[src/rtl/cpu_pkg.sv]
// Shared types and constants for the register-file write front end.
package cpu_pkg;

  // Load transfer size; encoding 3 is treated as a word by consumers.
  typedef enum logic [1:0] {
    SZ_BYTE = 2'd0,
    SZ_HALF = 2'd1,
    SZ_WORD = 2'd2
  } ld_size_t;

  // Number of consecutive lost contended cycles before the ALU is forced through.
  localparam logic [1:0] STARVE_LIMIT = 2'd3;

endpackage

[src/rtl/regfile_scoreboard.sv]
// Pending-write scoreboard: one bit per register, set when decode reserves a
// destination, cleared on the same edge the register file captures the write.
// Register 0 is never reserved and always reports not busy.
module regfile_scoreboard #(
  parameter int M = 2
) (
  input  logic         clk,
  input  logic         rst,
  input  logic         issue_valid_i,
  input  logic [M-1:0] issue_rd_i,
  output logic         issue_ready_o,
  input  logic         commit_i,
  input  logic [M-1:0] commit_rd_i,
  input  logic [M-1:0] q_r1_i,
  input  logic [M-1:0] q_r2_i,
  output logic         busy1_o,
  output logic         busy2_o
);

  localparam int R = 1 << M;

  logic [R-1:0] pending_q;
  logic [R-1:0] pending_d;
  logic         issue_fire;

  // A second reservation of a register already in flight must wait.
  assign issue_ready_o = !pending_q[issue_rd_i] || (issue_rd_i == '0);
  assign issue_fire    = issue_valid_i && issue_ready_o && (issue_rd_i != '0);

  assign busy1_o = (q_r1_i != '0) && pending_q[q_r1_i];
  assign busy2_o = (q_r2_i != '0) && pending_q[q_r2_i];

  // Next pending state: apply the commit clear first, then the new reservation.
  always_comb begin
    pending_d = pending_q;
    if (commit_i) begin
      pending_d[commit_rd_i] = 1'b0;
    end else begin
      pending_d = pending_q;
    end
    if (issue_fire) begin
      pending_d[issue_rd_i] = 1'b1;
    end else begin
      pending_d[0] = pending_d[0];
    end
  end

  // Pending array register; reset drops every reservation.
  always_ff @(posedge clk) begin
    if (rst) begin
      pending_q <= '0;
    end else begin
      pending_q <= pending_d;
    end
  end

endmodule

[src/rtl/regfile_writer.sv]
// Write-port front end for the register file: arbitrates ALU and load results
// onto one registered masked write port, aligning partial loads into their lane.
// Optional scoreboard enabled by defining REGFILE_WRITER_SCOREBOARD_EN.
module regfile_writer
  import cpu_pkg::*;
#(
  parameter  int N  = 32,
  parameter  int M  = 2,
  localparam int OW = $clog2(N / 8)
) (
  input  logic          clk,
  input  logic          rst,
  input  logic          alu_valid,
  output logic          alu_ready,
  input  logic [M-1:0]  alu_rd,
  input  logic [N-1:0]  alu_data,
  input  logic          ld_valid,
  output logic          ld_ready,
  input  logic [M-1:0]  ld_rd,
  input  logic [1:0]    ld_size,
  input  logic [OW-1:0] ld_off,
  input  logic [N-1:0]  ld_data,
  input  logic          issue_valid,
  output logic          issue_ready,
  input  logic [M-1:0]  issue_rd,
  input  logic [M-1:0]  q_r1,
  input  logic [M-1:0]  q_r2,
  output logic          busy1,
  output logic          busy2,
  output logic          wf,
  output logic [M-1:0]  w1,
  output logic [N-1:0]  w,
  output logic [N-1:0]  mask
);

  logic [1:0]    starve_q, starve_d;
  logic          wf_q, wf_d;
  logic [M-1:0]  w1_q, w1_d;
  logic [N-1:0]  w_q, w_d;
  logic [N-1:0]  mask_q, mask_d;

  logic          override;
  logic          ld_acc;
  logic          alu_acc;
  logic [OW-1:0] lane_off;
  logic [N-1:0]  lane_base;
  logic [OW+2:0] lane_shift;
  logic [N-1:0]  ld_mask;
  logic [N-1:0]  ld_w;

  // Loads normally win; a starved ALU with a pending result is forced through.
  assign override  = alu_valid && (starve_q == STARVE_LIMIT);
  assign ld_ready  = !override;
  assign alu_ready = !ld_valid || override;
  assign ld_acc    = ld_valid && ld_ready;
  assign alu_acc   = alu_valid && alu_ready;

  // Lane offset and unshifted mask for the load size (half ignores offset bit 0).
  always_comb begin
    lane_off  = '0;
    lane_base = '0;
    case (ld_size_t'(ld_size))
      SZ_BYTE: begin
        lane_off  = ld_off;
        lane_base = {{(N-8){1'b0}}, 8'hFF};
      end
      SZ_HALF: begin
        lane_off  = {ld_off[OW-1:1], 1'b0};
        lane_base = {{(N-16){1'b0}}, 16'hFFFF};
      end
      default: begin
        lane_off  = '0;
        lane_base = '1;
      end
    endcase
  end

  assign lane_shift = {lane_off, 3'b000};
  assign ld_mask    = lane_base << lane_shift;
  assign ld_w       = (ld_data << lane_shift) & ld_mask;

  // Starvation counter: counts ALU losses to loads, clears when the ALU is taken.
  always_comb begin
    starve_d = starve_q;
    if (alu_acc) begin
      starve_d = 2'd0;
    end else if (alu_valid && ld_acc) begin
      starve_d = starve_q + 2'd1;
    end else begin
      starve_d = starve_q;
    end
  end

  // Next write-port contents; rd = 0 is consumed without raising the strobe.
  always_comb begin
    wf_d   = 1'b0;
    w1_d   = w1_q;
    w_d    = w_q;
    mask_d = mask_q;
    if (ld_acc) begin
      wf_d   = (ld_rd != '0);
      w1_d   = ld_rd;
      w_d    = ld_w;
      mask_d = ld_mask;
    end else if (alu_acc) begin
      wf_d   = (alu_rd != '0);
      w1_d   = alu_rd;
      w_d    = alu_data;
      mask_d = '1;
    end else begin
      wf_d = 1'b0;
    end
  end

  // Output stage and arbitration state; reset drops any transfer in flight.
  always_ff @(posedge clk) begin
    if (rst) begin
      starve_q <= 2'd0;
      wf_q     <= 1'b0;
      w1_q     <= '0;
      w_q      <= '0;
      mask_q   <= '0;
    end else begin
      starve_q <= starve_d;
      wf_q     <= wf_d;
      w1_q     <= w1_d;
      w_q      <= w_d;
      mask_q   <= mask_d;
    end
  end

  assign wf   = wf_q;
  assign w1   = w1_q;
  assign w    = w_q;
  assign mask = mask_q;

`ifdef REGFILE_WRITER_SCOREBOARD_EN
  regfile_scoreboard #(.M(M)) u_scoreboard (
    .clk           (clk),
    .rst           (rst),
    .issue_valid_i (issue_valid),
    .issue_rd_i    (issue_rd),
    .issue_ready_o (issue_ready),
    .commit_i      (wf_q),
    .commit_rd_i   (w1_q),
    .q_r1_i        (q_r1),
    .q_r2_i        (q_r2),
    .busy1_o       (busy1),
    .busy2_o       (busy2)
  );
`else
  logic unused_sb_inputs;

  // Scoreboard ports kept for pin compatibility only.
  assign unused_sb_inputs = ^{issue_valid, issue_rd, q_r1, q_r2};
  assign issue_ready      = 1'b1;
  assign busy1            = 1'b0;
  assign busy2            = 1'b0;
`endif

endmodule

[config.mk]
export PLATFORM = asap7
export DESIGN_NAME = regfile_writer
export DESIGN_NICKNAME = d
export VERILOG_FILES = /design/src/rtl/cpu_pkg.sv /design/src/rtl/regfile_scoreboard.sv /design/src/rtl/regfile_writer.sv
export SDC_FILE = /design/constraint.sdc
export NUM_CORES = 1
export LEC_CHECK = 0
export BUFFER_PORTS_ARGS = -buffer_cell BUFx2_ASAP7_75t_R
export CAP_MARGIN = 20
export CORE_UTILIZATION = 53
export CORNER = TC
export CTS_BUF_LIST = BUFx16f_ASAP7_75t_R
export CTS_CLUSTER_DIAMETER = 40
export DETAILED_ROUTE_END_ITERATION = 16
export PLACE_DENSITY_LB_ADDON = 0.15
export SYNTH_ARGS = -nofsm -noshare
export SYNTH_HDL_FRONTEND = slang
export SYNTH_SLANG_ARGS = --single-unit
[constraint.sdc]
# times in ps, capacitances in fF
create_clock -name clk -period 442 [get_ports clk]
set_clock_uncertainty 5 [all_clocks]
set_input_delay 88.4 -clock clk [delete_from_list [all_inputs] [get_ports clk]]
set_output_delay 88.4 -clock clk [all_outputs]
set_load 0.5 [all_outputs]
==> flow_metrics.tcl, run 1 <==
set metrics [dict create \
    wl_microns 1090 \
    grt_overflow_total 0 \
    final_area_sq_um 55.1 \
    post_dp_cell_area_sq_um 53.0 \
    ys.flop_type "DFFHQNx1" \
    p_leak_nw 46.8 \
    synth_xor_area_frac 0 \
    cts_buffer_depth 2 \
    route.detailed.vias_per_inst 6.95 \
    grt_pass1_wl_microns 1750 \
    yosysMostFrequentCell "AO21x1" \
    ir_drop_mv 2.98 \
    clkTransAtPathRegs_ps 11 \
    slew_viol_final 0 \
    hold_viol 0 \
    place_hpwl_microns 862 \
    r2r_start "starve_q[0]" \
    synthTopCellsByArea "DFFHQNx1, AO21x1, BUFx2, NAND2x1, OA21x2" \
    die_w_microns 11.2 \
    dpl.cell_count 573 \
    detail_route.first_pass.iterations 3 \
    synth_cells 417 \
    min_path_type "register to register" \
    drt-initial-drc-count 138 \
    hold_end "w[13]" \
    hold-worst-slack_ps 61.2 \
    antenna_cells 0 \
    start_util 0.551 \
    power_density_mw_per_mm2 6570 \
    cts.sinks 41 \
    grt_pass1_vias 3871 \
    syn_area_sq_um 44.8 \
    track_usage 0.108 \
    status "finished clean" \
    synth_comb_area_leader "compound AO/OA/AOI/OAI gates" \
    vias 4039 \
    hold_start "w[13]" \
    final_core_util 0.677 \
    async_flop_share 0 \
    worstHoldPathCells 2 \
    yosys_warnings 1 \
    setup_viol 0 \
    worst_pin_slew_ps 235 \
    clock.fmax_mhz 2720 \
    wire_per_inst_microns 1.88 \
    cts_tree "built" \
    holdBufCountCts 0 \
    critPathKind "register to primary output" \
    cp_max_fo 25 \
    yosys.area_share.simple 0.281 \
    post_cts_resize_count 0 \
    die_area_sq_um 125 \
    place_congestion 0.540 \
    synth_seq_area_share 0.267 \
    clkLatencyLatePin_ps 40 \
    ant_nets 0 \
    core-area_sq_um 81.3 \
    cpMaxStageDelayCell "DFFHQNx1" \
    post-route-period-util 0.832 \
    rsz0062_at_grt "false" \
    critPathMaxStageDelay_ps 62 \
    synth-seq-cells 41 \
    dieHeight_microns 11.2 \
    rrSetupSlack_ps 112 \
    drc 0 \
    cts-htree-levels 2 \
    grt_max_degree 39 \
    portBuffers 144 \
    io_pins 155 \
    place_ws_ps 77.8 \
    worstPathArrival_ps 274 \
    postCtsSetupBuffers 0 \
    drive_gt1_frac 0.480 \
    areaGrowthSynthToFinish_pct 22.9 \
    numCtsBuffers 5 \
    ys_types 29 \
    crit_required_ps 349 \
    instances_no_fill 581 \
    crit_chain "OR2x2 > OA21x2 > INVx2 > BUFx2" \
    r2r-end "w[12]" \
    cp-start-kind "register" \
    post-route-min-period_ps 368 \
    power_uw 362 \
    layout.nets 597 \
    cts_root_buffer "BUFx16f" \
    synthAdderAreaFrac 0 \
    endpoint_kind "primary output" \
    drv_cap 0 \
    rr_worst_depth 7 \
    fin_ws_ps 74.3 \
    synth-compound-area-share 0.294 \
    synth_top_area_frac 0.267 \
    synth_largest_area_cell "DFFHQNx1" \
    slew_headroom 0.267 \
    synthTopCellsByCount "AO21x1, BUFx2, INVx1, DFFHQNx1, NAND2x1" \
    synth_area_per_cell_sq_um 0.107 \
    fin_tns_setup_ps 0 \
    rows 33 \
]
flip-flops by register name, indices dropped and copies added, names as in the netlist:
name and flops:
w1 2, starve_q 2, mask 4, wf 1, w 32
metal layers:
metal  vias up  track usage  wire [microns]
M6           0            0               0
M4          64       0.0448             156
M5           0       0.0452              66
M7           -            0               0
M2        2033        0.234             384
M1        1604            -               -
M3         338        0.203             484
cells in the final DEF, fill, tap and decap left out, types with 4 or more instances in the layout:
master and instances:
BUFx2 144, AO21x1 66, INVx1 46, DFFHQNx1 41, NAND2x1 40, OA21x2 28
AND3x1 25, OA211x2 22, OR3x1 19, OR2x2 16, AND4x1 16, OA222x2 8
OR4x1 8, BUFx16f 6, INVx2 5, AND2x2 4, BUFx3 4
logic make-up after synthesis:
logic type	after synthesis
buffers and inverters	110
DFF	41
other	2
AOI/OAI and AO/OA	128
and+or+nand+nor	136
critical path, delay by kind of cell, from the launching register on:
kind | cells | cell delay (ps)
AND/OR/NAND/NOR | 1 | 31
buffers and inverters | 2 | 93
AO/OA/AOI/OAI | 1 | 44
flip-flops | 1 | 62
area by class of cell:
| cell class | count | area (sq um) |
|---|---|---|
| Clock inverter | 2 | 0.117 |
| Sequential cell | 41 | 12.0 |
| Fill cell | 505 | 26.2 |
| Inverter | 50 | 2.26 |
| Tap cell | 66 | 1.92 |
| Multi-Input combinational cell | 264 | 25.8 |
| Tie cell | 3 | 0.131 |
| Clock buffer | 6 | 1.92 |
| Timing Repair Buffer | 149 | 11.0 |
how the worst max path moves through the flow:
stage | from | to | slack [ps] | cells after the start
6_report | starve_q[0] | alu_ready | 74 | 4
5_1_grt | starve_q[0] | alu_ready | 66 | 4
3_3_place_gp | alu_valid | w[14] | 80 | 8
4_1_cts | starve_q[0] | alu_ready | 75 | 4
3_5_place_dp | alu_valid | w[8] | 78 | 8
2_1_floorplan | alu_valid | alu_ready | 159 | 5
power by group:
group | internal (mW) | switching [mW]
clock network | 0.0945 | 0.0458
registers | 0.120 | 0.00582
logic | 0.0530 | 0.0426
Note: power is estimated with default switching activity, not from simulation.
==> run 2: changes to the inputs <==
- ABC_AREA: not set -> 1
- CORE_UTILIZATION: 53 -> 51
- clock period: 442 -> 350 ps (I/O delays scaled with it)
==> flow_metrics.tcl, run 2 <==
set metrics [dict create \
    min_path_type "input pin to register" \
    drv_cap 0 \
    grt_pass1_vias 3870 \
    grt_overflow_total 0 \
    crit_required_ps 275 \
    yosys.area_share.simple 0.203 \
    post-route-period-util 0.828 \
    dieHeight_microns 11.7 \
    rows 35 \
    die_w_microns 11.7 \
    synth_comb_area_leader "compound AO/OA/AOI/OAI gates" \
    drc 0 \
    synth_xor_area_frac 0 \
    yosysMostFrequentCell "AOI21x1" \
    route.detailed.vias_per_inst 6.46 \
    dpl.cell_count 592 \
    syn_area_sq_um 48.4 \
    hold_viol 0 \
    synth-seq-cells 41 \
    cp-start-kind "register" \
    cts_buffer_depth 2 \
    place_congestion 0.541 \
    post_dp_cell_area_sq_um 57.4 \
    clkTransAtPathRegs_ps 11 \
    ant_nets 0 \
    start_util 0.527 \
    portBuffers 144 \
    synth_area_per_cell_sq_um 0.114 \
    rsz0062_at_grt "false" \
    endpoint_kind "primary output" \
    layout.nets 612 \
    slew_viol_final 0 \
    setup_viol 0 \
    hold_end "w[12]" \
    io_pins 155 \
    cts_tree "built" \
    cts_root_buffer "BUFx16f" \
    postCtsSetupBuffers 0 \
    vias 3863 \
    ir_drop_mv 2.92 \
    final_common_cell "BUFx2" \
    synth_seq_area_share 0.247 \
    synth_largest_area_cell "DFFHQNx1" \
    async_flop_share 0 \
    wl_microns 1090 \
    rrSetupSlack_ps 94 \
    r2r_start "starve_q[1]" \
    synth_top_area_frac 0.247 \
    core-area_sq_um 91.9 \
    antenna_cells 0 \
    cts-htree-levels 2 \
    clkLatencyLatePin_ps 39 \
    synth-compound-area-share 0.399 \
    r2r-end "w[22]" \
    grt_max_degree 42 \
    critPathKind "register to primary output" \
    instances_no_fill 598 \
    synth_cells 425 \
    slew_headroom 0.488 \
    fin_tns_setup_ps 0 \
    post_cts_resize_count 0 \
    grt_pass1_wl_microns 1730 \
    largest_reg_flops 32 \
    place_hpwl_microns 890 \
    detail_route.first_pass.iterations 2 \
    synthAdderAreaFrac 0 \
    worstPathArrival_ps 215 \
    drt-initial-drc-count 29 \
    rr_worst_depth 7 \
    synthTopCellsByCount "AOI21x1, NAND2x1, INVx1, BUFx2, DFFHQNx1" \
    yosys_warnings 1 \
    cts.sinks 41 \
    holdBufCountCts 0 \
    synthTopCellsByArea "DFFHQNx1, AOI21x1, NAND2x1, BUFx2, AO21x1" \
    hold_start "alu_data[12]" \
    wire_per_inst_microns 1.82 \
    final_area_sq_um 59.1 \
    worst_pin_slew_ps 164 \
    track_usage 0.0965 \
    clock.fmax_mhz 3450 \
    most-common-layout-cells "BUFx2, AOI21x1, NAND2x1" \
    cp_max_fo 13 \
    areaGrowthSynthToFinish_pct 21.9 \
    drive_gt1_frac 0.335 \
    ys.flop_type "DFFHQNx1" \
    status "finished clean" \
    die_area_sq_um 138 \
    numCtsBuffers 5 \
    ys_types 23 \
    power_density_mw_per_mm2 7530 \
    post-route-min-period_ps 290 \
    power_uw 445 \
    worstHoldPathCells 3 \
    p_leak_nw 45.4 \
]
-- run 2: cell types whose count changed after synthesis, sizes merged, moves of 16 or more --
| cell | change |
|---|---|
| OAI21 | +25 |
| OR2 | -17 |
| AND4 | -16 |
| AND3 | -24 |
| AO21 | -29 |
| NAND3 | +16 |
| AOI21 | +102 |
| OA211 | -22 |
| OA21 | -21 |
-- run 2: critical path, stage by stage, from the launching register on --
cell and delay (ps):
DFFHQNx1 66, NOR2x2 23, AOI21x1 20, INVx2 32, BUFx2 33
-- run 2: layout make-up --
cell class,count,area (sq um)
fill,539,32.8
multi-input combinational,271,29.2
sequential,41,12.0
timing repair buffer,156,11.8
inverter,51,2.32
tap,70,2.04
clock buffer,5,1.60
tie,3,0.131
clock inverter,1,0.0583
-- run 2: routing by layer --
layer / track usage / routed length [microns] / vias to the layer above
M7: 0 / 0 / -
M6: 0 / 0 / 0
M5: 0.0415 / 88 / 0
M4: 0.0392 / 115 / 87
M3: 0.191 / 489 / 231
M2: 0.202 / 397 / 1976
M1: - / - / 1569
-- run 2: how the worst max path moves through the flow --
stage | start | end | slack [ps]
final | starve_q[1] | alu_ready | 60
after global routing | starve_q[1] | alu_ready | 51
after CTS | starve_q[1] | alu_ready | 58
after floorplan | alu_valid | alu_ready | 85
after global placement | ld_size[1] | w[22] | 63
after detailed placement | ld_size[1] | w[22] | 61
-- run 2: report_power, final --
group / internal [mW] / switching [mW] / leakage [nW]
registers: 0.153 / 0.00617 / 9.30
logic: 0.0582 / 0.0742 / 33.5
clock network: 0.0993 / 0.0539 / 2.61
total: 0.310 / 0.134 / 45.4
-- run 2: kinds of logic (layout without fill, tap and decap cells) --
kind of cell | after synthesis | count (layout)
buffers and inverters | 111 | 213
AOI/OAI and AO/OA | 174 | 174
DFF | 41 | 41
and+or+nand+nor | 97 | 97
other | 2 | 3
-- run 2: per-stage QoR --
stage | hold WS, ps | utilization | setup slack [ps]
2_1_floorplan | 51.3 | - | 84.8
3_3_place_gp | 54.5 | 0.625 | 62.5
3_5_place_dp | 55.0 | 0.625 | 61.3
4_1_cts | 48.9 | 0.643 | 58.3
5_1_grt | 49.3 | 0.643 | 50.9
6_report | 49.3 | 0.643 | 60.1
